This design was run with a modified .lib file in place of the original IHP SG13G2 PDK's. Gate delays, capacitances and power were changed (see the excerpt below), so these are not the results of the original IHP SG13G2. The PDK's .lef, .gds and wire RC files are unchanged.

<file path="config.mk">
export PLATFORM = ihp-sg13g2
export DESIGN_NAME = spi_byte_shifter
export DESIGN_NICKNAME = d
export VERILOG_FILES = /design/src/rtl/spi_byte_shifter.sv
export SDC_FILE = /design/constraint.sdc
export NUM_CORES = 1
export LEC_CHECK = 0
export BUFFER_PORTS_ARGS = -buffer_cell sg13g2_buf_2
export CAP_MARGIN = 15
export CORE_MARGIN = 20
export CORE_UTILIZATION = 40
export DETAILED_ROUTE_END_ITERATION = 10
export GPL_ROUTABILITY_DRIVEN = 0
export LIB_FILES = /design/modified/sg13g2_stdcell_typ_1p20V_25C.lib
export PLACE_DENSITY = 0.59
export SYNTH_ARGS = -nofsm -noshare
export SYNTH_HDL_FRONTEND = slang
export SYNTH_SLANG_ARGS = --single-unit
</file>
<file path="constraint.sdc">
create_clock -name clk -period 1.5 [get_ports clk]
set_clock_uncertainty 0.2 [all_clocks]
set_input_delay 0.075 -clock clk [delete_from_list [all_inputs] [get_ports clk]]
set_output_delay 0.075 -clock clk [all_outputs]
set_load 0.01 [all_outputs]
</file>
<file path="src/rtl/spi_byte_shifter.sv">
// spi_byte_shifter: mode-0, MSB-first SPI byte engine that generates SCLK, drives MOSI and samples MISO.
// Each byte spans 16 SCLK half-periods of CLK_DIV clocks each, and done pulses for one cycle at the end.
module spi_byte_shifter #(
    parameter int CLK_DIV = 4,
    parameter int CNT_W   = 8
) (
    input  logic       clk,
    input  logic       reset,
    input  logic       start,
    input  logic [7:0] tx_byte,
    output logic       busy,
    output logic       done,
    output logic [7:0] rx_byte,
    output logic       sclk,
    output logic       mosi,
    input  logic       miso
);
    typedef enum logic [1:0] {IDLE, LOW, HIGH} state_t;
    localparam logic [CNT_W-1:0] DIV_LAST = CNT_W'(CLK_DIV - 1);
    state_t           state, state_n;
    logic [CNT_W-1:0] div_cnt, div_cnt_n;
    logic [2:0]       bit_cnt, bit_cnt_n;
    logic [7:0]       tx_sr, tx_sr_n, rx_sr, rx_sr_n, rx_byte_n;
    logic             sclk_n, mosi_n, busy_n, done_n, half_end;
    assign half_end = div_cnt == DIV_LAST;
    always_ff @(posedge clk or negedge reset) begin
        if (!reset) begin
            state   <= IDLE;
            div_cnt <= '0;
            bit_cnt <= '0;
            tx_sr   <= '0;
            rx_sr   <= '0;
            rx_byte <= '0;
            sclk    <= 1'b0;
            mosi    <= 1'b0;
            busy    <= 1'b0;
            done    <= 1'b0;
        end else begin
            state   <= state_n;
            div_cnt <= div_cnt_n;
            bit_cnt <= bit_cnt_n;
            tx_sr   <= tx_sr_n;
            rx_sr   <= rx_sr_n;
            rx_byte <= rx_byte_n;
            sclk    <= sclk_n;
            mosi    <= mosi_n;
            busy    <= busy_n;
            done    <= done_n;
        end
    end
    always_comb begin
        state_n   = state;
        div_cnt_n = div_cnt;
        bit_cnt_n = bit_cnt;
        tx_sr_n   = tx_sr;
        rx_sr_n   = rx_sr;
        rx_byte_n = rx_byte;
        sclk_n    = sclk;
        mosi_n    = mosi;
        busy_n    = busy;
        done_n    = 1'b0;
        case (state)
            IDLE: if (start) begin
                tx_sr_n   = tx_byte;
                mosi_n    = tx_byte[7];
                busy_n    = 1'b1;
                div_cnt_n = '0;
                bit_cnt_n = '0;
                state_n   = LOW;
            end
            LOW: if (half_end) begin
                sclk_n    = 1'b1;
                rx_sr_n   = {rx_sr[6:0], miso};
                div_cnt_n = '0;
                state_n   = HIGH;
            end else div_cnt_n = div_cnt + 1'b1;
            HIGH: if (half_end) begin
                sclk_n    = 1'b0;
                div_cnt_n = '0;
                // MOSI only moves on the falling edge, so it is stable across the next rise
                if (bit_cnt != 3'd7) begin
                    tx_sr_n   = {tx_sr[6:0], 1'b0};
                    mosi_n    = tx_sr[6];
                    bit_cnt_n = bit_cnt + 3'd1;
                    state_n   = LOW;
                end else begin
                    done_n    = 1'b1;
                    busy_n    = 1'b0;
                    rx_byte_n = rx_sr;
                    mosi_n    = 1'b0;
                    state_n   = IDLE;
                end
            end else div_cnt_n = div_cnt + 1'b1;
            default: state_n = IDLE;
        endcase
    end
endmodule

</file>
<file path="ihp-sg13g2_excerpts/config.mk">
# Excerpt of ihp-sg13g2/config.mk
# The design's config.mk overrides what is set with ?=.
export DONT_USE_CELLS += \
sg13g2_lgcp_1 \
sg13g2_sighold \
sg13g2_slgcp_1 \
sg13g2_dfrbp_2
export MIN_ROUTING_LAYER    ?= Metal2
export MAX_ROUTING_LAYER    ?= Metal5
</file>
<file path="ihp-sg13g2_excerpts/tech.lef">
# Excerpt of ihp-sg13g2/lef/sg13g2_tech.lef
LAYER Metal2
  TYPE ROUTING ;
  DIRECTION VERTICAL ;
  PITCH 0.48 ;
  WIDTH 0.20 ;
END Metal2
LAYER Metal3
  TYPE ROUTING ;
  DIRECTION HORIZONTAL ;
  PITCH 0.42 ;
  WIDTH 0.20 ;
END Metal3
LAYER Metal4
  TYPE ROUTING ;
  DIRECTION VERTICAL ;
  PITCH 0.48 ;
  WIDTH 0.20 ;
END Metal4
LAYER Metal5
  TYPE ROUTING ;
  DIRECTION HORIZONTAL ;
  PITCH 0.42 ;
  WIDTH 0.20 ;
END Metal5
# Excerpt of ihp-sg13g2/lef/sg13g2_stdcell.lef
SITE CoreSite
  CLASS CORE ;
  SIZE 0.48 BY 3.78 ;
END CoreSite
</file>
<file path="ihp-sg13g2_excerpts/setRC.tcl">
# Excerpt of ihp-sg13g2/setRC.tcl
# Resistance in kohm and capacitance in pF, per um of wire. Final timing uses extracted values instead.
set_layer_rc -layer Metal2 -resistance 2.53519E-03 -capacitance 1.69121E-04
set_layer_rc -layer Metal3 -resistance 1.54329E-03 -capacitance 1.82832E-04
set_layer_rc -layer Metal4 -resistance 6.31424E-04 -capacitance 1.66454E-04
set_layer_rc -layer Metal5 -resistance 6.84051E-04 -capacitance 8.57431E-05
set_wire_rc -signal -resistance 2.07259E-03 -capacitance 1.73072E-04
set_wire_rc -clock -resistance 2.48603E-03 -capacitance 1.44812E-04
</file>
<file path="ihp-sg13g2_excerpts/modified/cells.lib">
/* Modified .lib (not the original IHP SG13G2 values) */
/* An excerpt, not the whole library; the values are the modified ones that the flow read. It holds,
   for a selection of cell families, the type with the most instances after synthesis of the first
   run. Some cells of the worst setup path after synthesis of the first run are included. Delay
   tables are given for some arcs of that path, cut to the rows and columns near its slews and
   loads. The other tables are samples, cut to their first index points. Everything else is left
   out. */
/* /design/modified/sg13g2_stdcell_typ_1p20V_25C.lib (modified) */
library (sg13g2_stdcell_typ_1p20V_25C) {
  delay_model : table_lookup;
  capacitive_load_unit (1,pf);
  leakage_power_unit : "1pW";
  time_unit : "1ns";
  voltage_unit : "1V";
  nom_voltage : 1.2;
  power_lut_template (POWER_7x7ds1) {
    variable_1 : input_transition_time;
    variable_2 : total_output_net_capacitance;
  }
  lu_table_template (TIMING_DELAY_7x7ds1) {
    variable_1 : input_net_transition;
    variable_2 : total_output_net_capacitance;
  }
  power_lut_template (passive_POWER_7x1ds1) {
    variable_1 : input_transition_time;
  }
  cell (sg13g2_a221oi_1) {
    area : 14.5152;
    cell_leakage_power : 129.442;
    pin (Y) {
      direction : "output";
      function : "!((A1*A2)+(B1*B2)+C1)";
      max_capacitance : 0.3;
      timing () {
        related_pin : "A1";
        timing_sense : negative_unate;
        timing_type : combinational;
        cell_rise (TIMING_DELAY_7x7ds1) {
          index_1 ("0.0186, 0.0966");
          index_2 ("0.001, 0.0234");
          values ( \
            "0.103586, 0.298129", \
            "0.131083, 0.327666" \
          );
        }
      }
      internal_power () {
        related_pin : "C1";
        rise_power (POWER_7x7ds1) {
          index_1 ("0.0186, 0.0966");
          index_2 ("0.001, 0.0234");
          values ( \
            "0.00386995, 0.00419442", \
            "0.00372116, 0.00394626" \
          );
        }
      }
    }
    pin (A1) {
      direction : "input";
      capacitance : 0.00347086;
      rise_capacitance : 0.00344126;
      fall_capacitance : 0.00350046;
    }
    pin (A2) {
      direction : "input";
      capacitance : 0.00351289;
      rise_capacitance : 0.00356939;
      fall_capacitance : 0.0034564;
    }
    pin (B1) {
      direction : "input";
      capacitance : 0.0034217;
      rise_capacitance : 0.00341197;
      fall_capacitance : 0.00343143;
    }
    pin (B2) {
      direction : "input";
      capacitance : 0.00353409;
      rise_capacitance : 0.00360974;
      fall_capacitance : 0.00345845;
    }
    pin (C1) {
      direction : "input";
      capacitance : 0.0033414;
      rise_capacitance : 0.00343204;
      fall_capacitance : 0.00325076;
    }
  }
  cell (sg13g2_and2_1) {
    area : 9.072;
    pin (X) {
      direction : "output";
      function : "(A*B)";
      max_capacitance : 0.3;
      timing () {
        related_pin : "A";
        timing_sense : positive_unate;
        timing_type : combinational;
        cell_rise (TIMING_DELAY_7x7ds1) {
          index_1 ("0.0186, 0.0966");
          index_2 ("0.001, 0.0234");
          values ( \
            "0.0808829, 0.1648", \
            "0.120154, 0.205259" \
          );
        }
      }
    }
    pin (A) {
      direction : "input";
      capacitance : 0.00226288;
      rise_capacitance : 0.00226449;
      fall_capacitance : 0.00226126;
    }
    pin (B) {
      direction : "input";
      capacitance : 0.00225715;
      rise_capacitance : 0.00230465;
      fall_capacitance : 0.00220964;
    }
  }
  cell (sg13g2_and4_1) {
    area : 14.5152;
    cell_leakage_power : 94.1836;
    pin (X) {
      direction : "output";
      function : "(A*B*C*D)";
      max_capacitance : 0.3;
    }
    pin (A) {
      direction : "input";
      capacitance : 0.0021091;
      rise_capacitance : 0.0020972;
      fall_capacitance : 0.00212099;
    }
    pin (B) {
      direction : "input";
      capacitance : 0.00222125;
      rise_capacitance : 0.00225193;
      fall_capacitance : 0.00219057;
    }
    pin (C) {
      direction : "input";
      capacitance : 0.00221716;
      rise_capacitance : 0.00225612;
      fall_capacitance : 0.00217819;
    }
    pin (D) {
      direction : "input";
      capacitance : 0.00222424;
      rise_capacitance : 0.00227161;
      fall_capacitance : 0.00217687;
    }
  }
  cell (sg13g2_buf_8) {
    area : 23.5872;
    cell_leakage_power : 505.664;
    pin (X) {
      direction : "output";
      function : "A";
      max_capacitance : 2.4;
      timing () {
        related_pin : "A";
        timing_sense : positive_unate;
        timing_type : combinational;
        cell_rise (TIMING_DELAY_7x7ds1) {
          index_1 ("0.0186, 0.0966");
          index_2 ("0.001, 0.1872");
          values ( \
            "0.06034, 0.139008", \
            "0.101173, 0.181111" \
          );
        }
      }
    }
    pin (A) {
      direction : "input";
      capacitance : 0.00848012;
      rise_capacitance : 0.00862176;
      fall_capacitance : 0.00833849;
    }
  }
  cell (sg13g2_dfrbpq_1) {
    area : 48.9888;
    cell_leakage_power : 413.518;
    pin (Q) {
      direction : "output";
      function : "IQ";
      max_capacitance : 0.3;
      timing () {
        related_pin : "CLK";
        timing_sense : non_unate;
        timing_type : rising_edge;
        cell_rise (TIMING_DELAY_7x7ds1) {
          index_1 ("0.0186, 0.0966");
          index_2 ("0.001, 0.0234");
          values ( \
            "0.131302, 0.186107", \
            "0.162862, 0.21815" \
          );
        }
      }
    }
    pin (CLK) {
      direction : "input";
      capacitance : 0.00268659;
      rise_capacitance : 0.00288027;
      fall_capacitance : 0.00246063;
      internal_power () {
        rise_power (passive_POWER_7x1ds1) {
          index_1 ("0.0186, 0.0966");
          values ( \
            "0.0112677, 0.0108737" \
          );
        }
      }
    }
    pin (D) {
      direction : "input";
      capacitance : 0.00137703;
      rise_capacitance : 0.00136724;
      fall_capacitance : 0.00138683;
    }
    pin (RESET_B) {
      direction : "input";
      capacitance : 0.00493406;
      rise_capacitance : 0.00494369;
      fall_capacitance : 0.00492603;
    }
    ff (IQ,IQN) {
      clear : "RESET_B'";
      clocked_on : "CLK";
      next_state : "D";
    }
  }
  cell (sg13g2_inv_1) {
    area : 5.4432;
    cell_leakage_power : 36.5419;
    pin (Y) {
      direction : "output";
      function : "!(A)";
      max_capacitance : 0.3;
      timing () {
        related_pin : "A";
        timing_sense : negative_unate;
        timing_type : combinational;
        cell_rise (TIMING_DELAY_7x7ds1) {
          index_1 ("0.0186, 0.0966");
          index_2 ("0.001, 0.0234");
          values ( \
            "0.0248833, 0.102725", \
            "0.0481984, 0.154129" \
          );
        }
      }
    }
    pin (A) {
      direction : "input";
      capacitance : 0.0026954;
      rise_capacitance : 0.00274405;
      fall_capacitance : 0.00264677;
    }
  }
  cell (sg13g2_mux2_1) {
    area : 18.144;
    cell_leakage_power : 135.486;
    pin (X) {
      direction : "output";
      function : "(!S*A0)+(S*A1)";
      max_capacitance : 0.3;
      timing () {
        related_pin : "A0";
        timing_sense : positive_unate;
        timing_type : combinational;
        cell_rise (TIMING_DELAY_7x7ds1) {
          index_1 ("0.0186, 0.0966");
          index_2 ("0.001, 0.0234, 0.039");
          values ( \
            "0.0598771, 0.1134, 0.147043", \
            "0.0867929, 0.140568, 0.174284" \
          );
        }
      }
      internal_power () {
        related_pin : "S";
        rise_power (POWER_7x7ds1) {
          index_1 ("0.0186, 0.0966");
          index_2 ("0.001, 0.0234");
          values ( \
            "0.00934907, 0.00974109", \
            "0.00925499, 0.00962713" \
          );
        }
      }
    }
    pin (A0) {
      direction : "input";
      capacitance : 0.00305861;
      rise_capacitance : 0.00310531;
      fall_capacitance : 0.00301189;
    }
    pin (A1) {
      direction : "input";
      capacitance : 0.00317307;
      rise_capacitance : 0.00321959;
      fall_capacitance : 0.00312655;
    }
    pin (S) {
      direction : "input";
      capacitance : 0.00555534;
      rise_capacitance : 0.00560625;
      fall_capacitance : 0.00550443;
    }
  }
  cell (sg13g2_nand3_1) {
    area : 9.072;
    cell_leakage_power : 83.6974;
    pin (Y) {
      direction : "output";
      function : "!(A*B*C)";
      max_capacitance : 0.3;
      timing () {
        related_pin : "A";
        timing_sense : negative_unate;
        timing_type : combinational;
        cell_rise (TIMING_DELAY_7x7ds1) {
          index_1 ("0.0186, 0.0966");
          index_2 ("0.001, 0.0234");
          values ( \
            "0.0309985, 0.108159", \
            "0.059646, 0.160165" \
          );
        }
      }
    }
    pin (A) {
      direction : "input";
      capacitance : 0.0024478;
      rise_capacitance : 0.00247838;
      fall_capacitance : 0.00241723;
    }
    pin (B) {
      direction : "input";
      capacitance : 0.00255807;
      rise_capacitance : 0.00264767;
      fall_capacitance : 0.00246846;
    }
    pin (C) {
      direction : "input";
      capacitance : 0.00253229;
      rise_capacitance : 0.00263521;
      fall_capacitance : 0.00242938;
    }
  }
  cell (sg13g2_nor2_1) {
    area : 7.2576;
    cell_leakage_power : 76.2896;
    pin (Y) {
      direction : "output";
      function : "!(A+B)";
      max_capacitance : 0.3;
      timing () {
        related_pin : "A";
        timing_sense : negative_unate;
        timing_type : combinational;
        cell_rise (TIMING_DELAY_7x7ds1) {
          index_1 ("0.0186, 0.0966, 0.174");
          index_2 ("0.001, 0.0234");
          values ( \
            "0.0377531, 0.155625", \
            "0.0590495, 0.183636", \
            "0.0706212, 0.208076" \
          );
        }
      }
    }
    pin (A) {
      direction : "input";
      capacitance : 0.00258458;
      rise_capacitance : 0.00256035;
      fall_capacitance : 0.0026088;
    }
    pin (B) {
      direction : "input";
      capacitance : 0.0024812;
      rise_capacitance : 0.00254385;
      fall_capacitance : 0.00241854;
    }
  }
  cell (sg13g2_o21ai_1) {
    area : 9.072;
    cell_leakage_power : 148.169;
    pin (Y) {
      direction : "output";
      function : "!((A1+A2)*B1)";
      max_capacitance : 0.3;
      timing () {
        related_pin : "A1";
        timing_sense : negative_unate;
        timing_type : combinational;
        cell_fall (TIMING_DELAY_7x7ds1) {
          index_1 ("0.0186, 0.0966, 0.174");
          index_2 ("0.001, 0.0234");
          values ( \
            "0.0607089, 0.185213", \
            "0.095908, 0.231287", \
            "0.117751, 0.27025" \
          );
        }
      }
    }
    pin (A1) {
      direction : "input";
      capacitance : 0.00367499;
      rise_capacitance : 0.00377596;
      fall_capacitance : 0.00357402;
    }
    pin (A2) {
      direction : "input";
      capacitance : 0.00364125;
      rise_capacitance : 0.00384502;
      fall_capacitance : 0.00343749;
    }
    pin (B1) {
      direction : "input";
      capacitance : 0.0034985;
      rise_capacitance : 0.00359659;
      fall_capacitance : 0.00340041;
    }
  }
  cell (sg13g2_or2_2) {
    area : 10.8864;
    cell_leakage_power : 174.844;
    pin (X) {
      direction : "output";
      function : "(A+B)";
      max_capacitance : 0.6;
      timing () {
        related_pin : "A";
        timing_sense : positive_unate;
        timing_type : combinational;
        cell_rise (TIMING_DELAY_7x7ds1) {
          index_1 ("0.0186, 0.0966");
          index_2 ("0.001, 0.0468");
          values ( \
            "0.049933, 0.10364", \
            "0.0810915, 0.135375" \
          );
        }
      }
    }
    pin (A) {
      direction : "input";
      capacitance : 0.00235785;
      rise_capacitance : 0.0023466;
      fall_capacitance : 0.00236911;
    }
    pin (B) {
      direction : "input";
      capacitance : 0.00219228;
      rise_capacitance : 0.00224259;
      fall_capacitance : 0.00214197;
    }
  }
  cell (sg13g2_xnor2_1) {
    area : 14.5152;
    cell_leakage_power : 124.651;
    pin (Y) {
      direction : "output";
      function : "!(A^B)";
      max_capacitance : 0.3;
      timing () {
        related_pin : "A";
        timing_sense : non_unate;
        timing_type : combinational;
        cell_rise (TIMING_DELAY_7x7ds1) {
          index_1 ("0.0186, 0.0966, 0.174");
          index_2 ("0.001, 0.0234, 0.039");
          values ( \
            "0.0565719, 0.193872, 0.287401", \
            "0.0852153, 0.227326, 0.321234", \
            "0.103009, 0.256222, 0.350941" \
          );
        }
      }
    }
    pin (A) {
      direction : "input";
      capacitance : 0.0047223;
      rise_capacitance : 0.00475018;
      fall_capacitance : 0.00469442;
    }
    pin (B) {
      direction : "input";
      capacitance : 0.00427418;
      rise_capacitance : 0.00429207;
      fall_capacitance : 0.00425629;
    }
  }
}
</file>
# results with the modified .lib
# The excerpt's cells in the synthesized netlist of the first run
[synth_cell_usage]
columns = ["cell", "n", "total_area_um2"]
rows = [
  ["dfrbpq_1", 40, 1959.6],
  ["mux2_1", 17, 308.4],
  ["inv_1", 14, 76.2],
  ["nor2_1", 13, 94.3],
  ["nand3_1", 10, 90.7],
  ["o21ai_1", 10, 90.7],
  ["a221oi_1", 9, 130.6],
  ["and4_1", 4, 58.1],
  ["and2_1", 4, 36.3],
  ["buf_8", 3, 70.8],
  ["xnor2_1", 1, 14.5],
  ["or2_2", 1, 10.9],
  ["types not in the excerpt (17)", 43, 428.2],
  ["all cells", 169, 3369.3],
]

# Worst setup path after synthesis of the first run, arc by arc
# OpenSTA, ideal clock, no wires.
[synth_path_start]
path_type = "reg-to-reg"
launch_clock_arrival_ns = 0.0000
[synth_arcs]
columns = ["cell", "pins", "edge_in_out", "input_slew_ns", "load_cap_pF", "cell_delay_ns"]
rows = [
  ["dfrbpq_1", "CLK->Q", "rise->rise", 0.0000, 0.0164, 0.1614],
  ["and2_1", "A->X", "rise->rise", 0.0640, 0.0038, 0.1144],
  ["buf_4", "A->X", "rise->rise", 0.0379, 0.0182, 0.1028],
  ["and4_1", "B->X", "rise->rise", 0.0391, 0.0086, 0.1996],
  ["buf_8", "A->X", "rise->rise", 0.0752, 0.0238, 0.0997],
  ["and2_2", "B->X", "rise->rise", 0.0302, 0.0086, 0.1273],
  ["buf_8", "A->X", "rise->rise", 0.0488, 0.0275, 0.0874],
  ["o21ai_1", "A1->Y", "rise->fall", 0.0308, 0.0014, 0.0684],
]
[synth_path_end]
t_arrival_ns = 0.9611
required_ns = 1.1951
slack_ns = 0.2340

# results with the modified .lib
==> flow_summary.yaml, run 1 <==
status:
  status: "finished clean"
clocking:
  h-tree-depth: 3
  path_clk_slew_ps: 40
  cts_sinks: 40
  clockBufferDepth: 2
  clock-root-buffer: "buf_4"
  cts_buffers: 9
  cts_tree: "built"
  clock_latency_ps: 250
cells_and_area:
  area_delta_synth_final_pct: 16.3
  multi_input_area_um2: 1200
  final_util: 0.494
  final_area_um2: 3920
  layout_commonest_cell: "dfrbpq_1"
  n_fill_cell: 465
  final_cell_mix: "dfrbpq_1, buf_2, mux2_1, buf_1, inv_1"
  fin_nets: 236
  drive_gt1_frac: 0.185
  regArea_um2: 1960
  diodes: 0
critical_path:
  crit_path_max_fanout: 5
  worstRegToRegCells: 5
  cp.required_ps: 1450
  timing.rr.start: "div_cnt[3]$_DFFE_PN0P_"
  cp-startpoint: "div_cnt[3]$_DFFE_PN0P_"
  worstPathArrival_ps: 1340
  critPathKind: "reg2reg"
  setup.worst_path.start_class: "flip-flop"
  crit_path_end_kind: "flip-flop"
yosys:
  ys_seq_area_frac: 0.582
  ys_types: 29
  syn_nets: 181
  synthCells: 169
  synth-seq-cells: 40
  dominantRegCellSynth: "dfrbpq_1"
  syn_avg_cell_area_um2: 19.9
  yosysWarnings: 1
  netlist_area_um2: 3370
sta:
  grt_setup_unrepaired: "no"
  drv_fanout: 0
  hold_viol_final: 0
  setup_viol: 0
  worstMarginPinSlew_ps: 243
  period_needed_ps: 1390
  period_share: 0.929
  slew_viol_final: 0
  relSlewSlack: 0.903
  layout_setup_ws_ps: 106
  max_freq_ghz: 0.717
  tns_ps: 0
die:
  design.die.area_um2: 17400
  nWellTaps: 0
  rows: 23
  ioPinCount: 24
  coreArea_um2: 7930
  die_y_um: 132
  dieWidth_um: 132
  start_util: 0.425
hold_path:
  hold_start: "rx_byte[7]$_DFFE_PN0P_"
  hold_depth: 1
  min_path_type: "reg2reg"
flow_run:
  drv_cap: 0
detailed_routing:
  vias: 1381
  wl_mm: 5.71
  detail_route.vias_per_cell: 6.22
  final_antenna_net_count: 0
  drc_errors: 0
  drtIter0Drc: 56
  firstDrtPassIters: 4
  wl_per_cell_um: 25.7
grt:
  antenna_found_initial: 0
  grt_max_degree: 9
  grt_usage: 0.0466
  grt-ovfl-total: 0
  grt_pass1_vias: 1398
  grt_pass1_wl_mm: 8.76
placed_design:
  numPortBuffers: 23
  placed_area_um2: 3590
  pre_cts_ws_ps: 42.7
  dp_hpwl_mm: 4.25
power:
  peakVddDrop_mv: 6.76
  power_density_nw_per_um2: 848
  leakage_nw: 209
==> power by group <==
part           internal [mW]  switching [mW]
logic                  0.396           0.363
clock network          0.316           0.222
registers               1.88           0.143
total                   2.60           0.728
==> flip-flops by register name, summed over array words and instances (netlist names) <==
| name | count |
|---|---|
| bit_cnt | 3 |
| tx_sr | 7 |
| div_cnt | 8 |
| done | 1 |
| state | 2 |
| mosi | 1 |
| rx_sr | 8 |
| busy | 1 |
| rx_byte | 8 |
| sclk | 1 |
==> cell usage after synthesis, types with 2 or more instances <==
cell,number,area [µm²]
buf_4,2,29.0
buf_8,3,70.8
nor2_1,13,94.3
nand3_1,10,90.7
nand2_1,7,50.8
nand2b_1,4,36.3
nand3b_1,2,25.4
inv_1,14,76.2
mux2_1,17,308
a221oi_1,9,131
o21ai_1,10,90.7
and2_1,4,36.3
nand4_1,3,32.7
buf_1,3,21.8
a21oi_1,8,72.6
and4_1,4,58.1
dfrbpq_1,40,1960
nor3_1,5,45.4
==> final timing paths <==
kind	end	slack, ps
min in group asynchronous	rx_sr[4]$_DFFE_PN0P_	250
max in group asynchronous	div_cnt[6]$_DFFE_PN0P_	540
min	rx_byte[7]$_DFFE_PN0P_	60
max	rx_sr[7]$_DFFE_PN0P_	110
min reg2reg	rx_byte[7]$_DFFE_PN0P_	60
max reg2reg	rx_sr[7]$_DFFE_PN0P_	110
==> critical path, cell delays in order (launching register included) <==
cell and delay (ps):
dfrbpq_1 170, nor4_2 200, and3_2 270, nand3_1 170
buf_2 170, mux2_1 110
==> final cells by class <==
| type | instances | share of cell area |
|---|---|---|
| Timing Repair Buffer | 53 | 0.139 |
| Clock buffer | 9 | 0.0333 |
| Sequential cell | 40 | 0.500 |
| Inverter | 14 | 0.0195 |
| Multi-Input combinational cell | 106 | 0.308 |
==> per-layer routing <==
layer,track usage,up-vias,wire length (µm)
Metal4,0,0,100
Metal1,-,736,-
Metal3,0.0743,25,2510
Metal5,0,-,0
Metal2,0.117,620,3090
==> cell families (layout without fill, tap and decap cells) <==
family,count (synthesis),in the layout,share of synthesized area
AND/OR/NAND/NOR,58,58,0.162
flip-flops,40,40,0.582
AO/OA/AOI/OAI,29,29,0.0953
buffers and inverters,23,76,0.0614
multiplexers,17,17,0.0915
XOR/XNOR,2,2,0.00862
==> what timing repair did <==
action	in CTS	in global routing
hold endpoints to repair	12	0
setup endpoints to repair	0	10
setup buffers	0	1
resized for setup	0	3
hold buffers	11	0
==> through the flow <==
step / total power [mW] / hold WS (ps) / cells
after floorplan: 2.60 / -43.5 / 169
after global placement: 2.73 / 48.6 / 201
after detailed placement: 2.76 / 49.1 / 201
after CTS: 3.33 / 59.6 / 221
after global routing: 3.47 / 62.7 / 222
final: 3.32 / 56.7 / 222
Note: power is estimated with default switching activity, not from simulation.
==> run 2, diff against run 1 <==
- ABC_CLOCK_PERIOD_IN_PS: default -> 1500
- CORE_MARGIN: 20 -> default
- CTS_BUF_LIST: default -> sg13g2_buf_8
# results with the modified .lib
==> run 2 against run 1 <==
Against the previous run:
- critical path depth unchanged
- final cell count down 1.8%
- global-route usage up 0.59 points
- non-clock buffer count down 4
- largest cell class unchanged
- first-iteration DRC count up 46%
- sequential power about the same
==> flow_summary.yaml, run 2 (same netlist as run 1, synthesis figures left out) <==
status:
  status: "finished clean"
grt:
  grt-ovfl-total: 0
  antenna_found_initial: 0
  grt_max_degree: 9
  grt_usage: 0.0525
  grt_pass1_wl_mm: 9.01
  grt_pass1_vias: 1435
power:
  leakage_nw: 212
  peakVddDrop_mv: 4.10
  power_density_nw_per_um2: 926
detailed_routing:
  final_antenna_net_count: 0
  drtIter0Drc: 82
  wl_mm: 5.53
  vias: 1356
  wl_per_cell_um: 25.4
  firstDrtPassIters: 4
  drc_errors: 0
  detail_route.vias_per_cell: 6.22
cells_and_area:
  area_delta_synth_final_pct: 17.8
  drive_gt1_frac: 0.183
  largestRegisters: "div_cnt (8), rx_byte (8), rx_sr (8)"
  layout_commonest_cell: "dfrbpq_1"
  fin_nets: 232
  n_fill_cell: 437
  final_cell_mix: "dfrbpq_1, buf_2, mux2_1, inv_1"
  diodes: 0
die:
  nWellTaps: 0
  start_util: 0.425
  design.die.area_um2: 16100
  coreArea_um2: 7930
  rows: 23
  die_y_um: 127
  dieWidth_um: 127
  ioPinCount: 24
placed_design:
  numPortBuffers: 23
  pre_cts_ws_ps: 106
  dp_hpwl_mm: 4.21
clocking:
  clockBufferDepth: 2
  clock-root-buffer: "buf_8"
  clock_latency_ps: 190
  h-tree-depth: 3
  path_clk_slew_ps: 30
  cts_tree: "built"
  cts_buffers: 9
  cts_sinks: 40
sta:
  period_needed_ps: 1400
  drv_fanout: 0
  relSlewSlack: 0.869
  layout_setup_ws_ps: 101
  tns_ps: 0
  hold_viol_final: 0
  worstMarginPinSlew_ps: 329
  max_freq_ghz: 0.715
  period_share: 0.932
  setup_viol: 0
  slew_viol_final: 0
  grt_setup_unrepaired: "no"
hold_path:
  min_path_type: "in2reg"
critical_path:
  crit_chain: "and2_1, nand4_1, nor2_1, buf_8, mux2_1"
  worstPathArrival_ps: 1290
  critPathKind: "reg2reg"
  setup.worst_path.start_class: "flip-flop"
  cp.required_ps: 1390
  crit_slowest_cell: "nand4_1"
  crit_path_max_fanout: 8
  crit_path_end_kind: "flip-flop"
  critPathMaxStageDelay_ps: 250
flow_run:
  drv_cap: 0
-- run 2: cell types whose count changed in the layout (fill, tap and decap cells not counted), sizes merged --
cell | previous run | this run
dlygate4sd3 | 11 | 10
buf | 51 | 48
-- run 2: worst paths after layout --
| check | slack (ps) | depth (start not counted) | from | end |
|---|---|---|---|---|
| min in group asynchronous | 320 | 2 | reset | rx_sr[4]$_DFFE_PN0P_ |
| min | 40 | 3 | start | busy$_DFFE_PN0P_ |
| max | 100 | 5 | div_cnt[1]$_DFFE_PN0P_ | rx_byte[5]$_DFFE_PN0P_ |
| max in group asynchronous | 500 | 3 | reset | div_cnt[1]$_DFFE_PN0P_ |
| max reg2reg | 100 | 5 | div_cnt[1]$_DFFE_PN0P_ | rx_byte[5]$_DFFE_PN0P_ |
| min reg2reg | 50 | 1 | rx_byte[7]$_DFFE_PN0P_ | rx_byte[7]$_DFFE_PN0P_ |
-- run 2: cell type report --
cell class	count	area [µm²]	area share
repair buffers	49	519	0.131
clock buffers	9	212	0.0535
inverters	14	76.2	0.0192
flip-flops and latches	40	1960	0.494
multi-input cells	106	1200	0.303
-- run 2: per-layer routing --
layer,global-route usage,vias up,routed length [µm]
Metal5,0,-,0
Metal4,0,0,122
Metal3,0.0864,27,2460
Metal2,0.128,605,2950
Metal1,-,724,-
-- run 2: stage by stage --
| step | power (mW) | std cells | utilization | area [µm²] | hold slack [ps] |
|---|---|---|---|---|---|
| 2_1_floorplan | 2.60 | 169 | - | 3370 | -43.5 |
| 3_3_place_gp | 2.74 | 197 | 0.451 | 3580 | 48.6 |
| 3_5_place_dp | 2.77 | 197 | 0.451 | 3580 | 50.3 |
| 4_1_cts | 3.69 | 216 | 0.499 | 3960 | 21.9 |
| 5_1_grt | 3.86 | 218 | 0.501 | 3970 | 30.4 |
| 6_report | 3.68 | 218 | 0.501 | 3970 | 39.5 |
-- run 2: critical path, delay by kind of cell (launching register included) --
family	cells	cell delay, ps
and+or+nand+nor	3	650
DFF	1	180
buffers and inverters	1	150
muxes	1	120
-- run 2: where the power goes --
part           total, mW  switching, mW  internal, mW
logic              0.746          0.350         0.396
clock network      0.894          0.262         0.632
registers           2.04          0.147          1.89
total               3.68          0.759          2.92
-- run 2: what timing repair did --
item	in CTS	in global routing
gates resized for setup	0	0
hold buffers	10	0
endpoints found under the hold margin	10	0
endpoints found under the setup margin	0	7
setup buffers	0	2
==> run 3, diff against run 2 <==
- GPL_TIMING_DRIVEN: default -> 0
# results with the modified .lib
==> run 3 against run 2 <==
Against the previous run:
- sequential share of layout area down 1.4 points
- global-route usage increased by 0.32 points
- clock-buffer cell count stayed put
- via count is 4.6% higher
- sequential cell count unchanged
- die area unchanged
- worst setup slack got worse by 3.7 ps
- core utilization increased by 1.4 points
- maximum frequency is 0.27% lower
- critical path type unchanged
- largest cell class unchanged
- highest routed layer unchanged
==> flow_summary.yaml, run 3 (same netlist as run 1, synthesis figures left out) <==
placed_design:
  dp.cells: 205
  dp_hpwl_mm: 4.31
  placed_area_um2: 3670
  numPortBuffers: 23
detailed_routing:
  wl_per_cell_um: 26.1
  vias: 1419
  top_layer: "Metal4"
  firstDrtPassIters: 4
  drc_errors: 0
  wirelength_metal2_mm: 3.08
  wl_mm: 5.91
  wl_metal3_mm: 2.72
  drtIter0Drc: 97
  final_antenna_net_count: 0
  detail_route.vias_per_cell: 6.28
  wl_metal4_um: 104
sta:
  max_freq_ghz: 0.713
  worstMarginPinSlew_ps: 321
  hold_viol_final: 0
  period_share: 0.935
  relSlewSlack: 0.872
  drv_fanout: 0
  period_needed_ps: 1400
  slew_viol_final: 0
  setup_viol: 0
power:
  leakage_nw: 206
  p_int_mw: 3.00
  clockPowerShare: 0.238
  peakVddDrop_mv: 6.00
  p_seq_frac: 0.535
  power_density_nw_per_um2: 927
  switching_share: 0.208
  p_switching_mw: 0.786
  power_frac_comb: 0.228
die:
  dieWidth_um: 127
  ioPinCount: 24
  coreArea_um2: 7930
  rows: 23
  nWellTaps: 0
  start_util: 0.425
  die_y_um: 127
  design.die.area_um2: 16100
grt:
  grt_max_degree: 9
  antenna_found_initial: 0
  grt_pass1_wl_mm: 9.55
  grt-ovfl-total: 0
  grt_pass1_vias: 1512
  grt_usage: 0.0557
clocking:
  path_clk_slew_ps: 30
  clock_latency_ps: 190
  cts_tree: "built"
  h-tree-depth: 3
  cts_sinks: 40
  clock-root-buffer: "buf_8"
  cts_buffers: 9
  clockBufferDepth: 2
cells_and_area:
  diodes: 0
  largestRegisters: "div_cnt (8), rx_byte (8), rx_sr (8)"
  final_area_um2: 4080
  area_delta_synth_final_pct: 21.2
  drive_gt1_frac: 0.217
  layout_commonest_cell: "dfrbpq_1"
  final_cell_mix: "dfrbpq_1, buf_2, mux2_1, inv_1, nor2_1"
  fin_cells: 226
  fin_nets: 240
hold_path:
  hold_depth: 1
  min_path_type: "reg2reg"
  hold_path_end: "rx_byte[1]$_DFFE_PN0P_"
  hold_start: "rx_byte[1]$_DFFE_PN0P_"
critical_path:
  cp.required_ps: 1390
  critPathKind: "reg2reg"
  worstRegToRegCells: 7
  worstPathArrival_ps: 1290
  regToRegSetupSlack_ps: 100
  crit_path_max_fanout: 8
  setup.worst_path.start_class: "flip-flop"
  reg2reg_to: "rx_sr[2]$_DFFE_PN0P_"
  timing.rr.start: "div_cnt[0]$_DFFE_PN0P_"
  crit_path_end_kind: "flip-flop"
flow_run:
  drv_cap: 0
status:
  status: "finished clean"
-- run 3: area by class of cell --
cell class	count	area (µm²)
fillers	442	3840
flip-flops and latches	40	1960
multi-input cells	106	1200
repair buffers	48	503
clock buffers	9	212
plain buffers	9	131
inverters	14	76.2
-- run 3: what timing repair did --
action,in CTS,in global routing
gates resized for setup,2,6
pin swaps,1,1
endpoints found under the hold margin,10,0
cloned,0,0
setup buffers,1,1
hold buffers,10,0
setup endpoints to repair,15,23
-- run 3: power groups by stage --
stage,logic [mW],registers [mW],clock network (mW)
3_3_place_gp,0.741,2.03,0
5_1_grt,0.954,2.05,0.953
3_5_place_dp,0.793,2.04,0
2_1_floorplan,0.595,2.00,0
4_1_cts,0.841,2.02,0.913
6_report,0.863,2.02,0.899
-- run 3: per-stage QoR --
stage          hold WS (ps)  setup TNS (ps)  power, mW  utilization  setup WS [ps]
3_5_place_dp           46.2            -261       2.83        0.463          -37.4
5_1_grt                67.2         -0.0536       3.96        0.515        -0.0536
4_1_cts                58.2               0       3.78        0.512           30.2
6_report               55.6               0       3.79        0.515           97.6
3_3_place_gp           47.5               0       2.77        0.451            154
2_1_floorplan         -43.5               0       2.60            -            234
-- run 3: how the worst max path moves through the flow --
stage                      startpoint                      to  slack [ps]  cells after the start
4_1_cts                         start  bit_cnt[1]$_DFFE_PN0P_          30                      8
3_5_place_dp     state[1]$_DFFE_PN0P_  div_cnt[7]$_DFFE_PN0P_         -40                      6
3_3_place_gp   div_cnt[0]$_DFFE_PN0P_    tx_sr[3]$_DFFE_PN0P_         150                      7
5_1_grt        div_cnt[0]$_DFFE_PN0P_    rx_sr[2]$_DFFE_PN0P_       -0.05                      7
2_1_floorplan  div_cnt[0]$_DFFE_PN0P_    tx_sr[0]$_DFFE_PN0P_         230                      7
6_report       div_cnt[0]$_DFFE_PN0P_    rx_sr[2]$_DFFE_PN0P_         100                      7
-- run 3: per-layer routing --
metal,vias up,track usage
Metal4,0,0
Metal3,22,0.0882
Metal5,-,0
Metal1,744,-
Metal2,653,0.141
-- run 3: worst max-delay path: stages, from the launching register on --
cell and delay (ps):
dfrbpq_1 190, and2_1 130, buf_4 110, and3_2 210
nand3_1 120, buf_4 120, buf_4 120, mux2_1 110
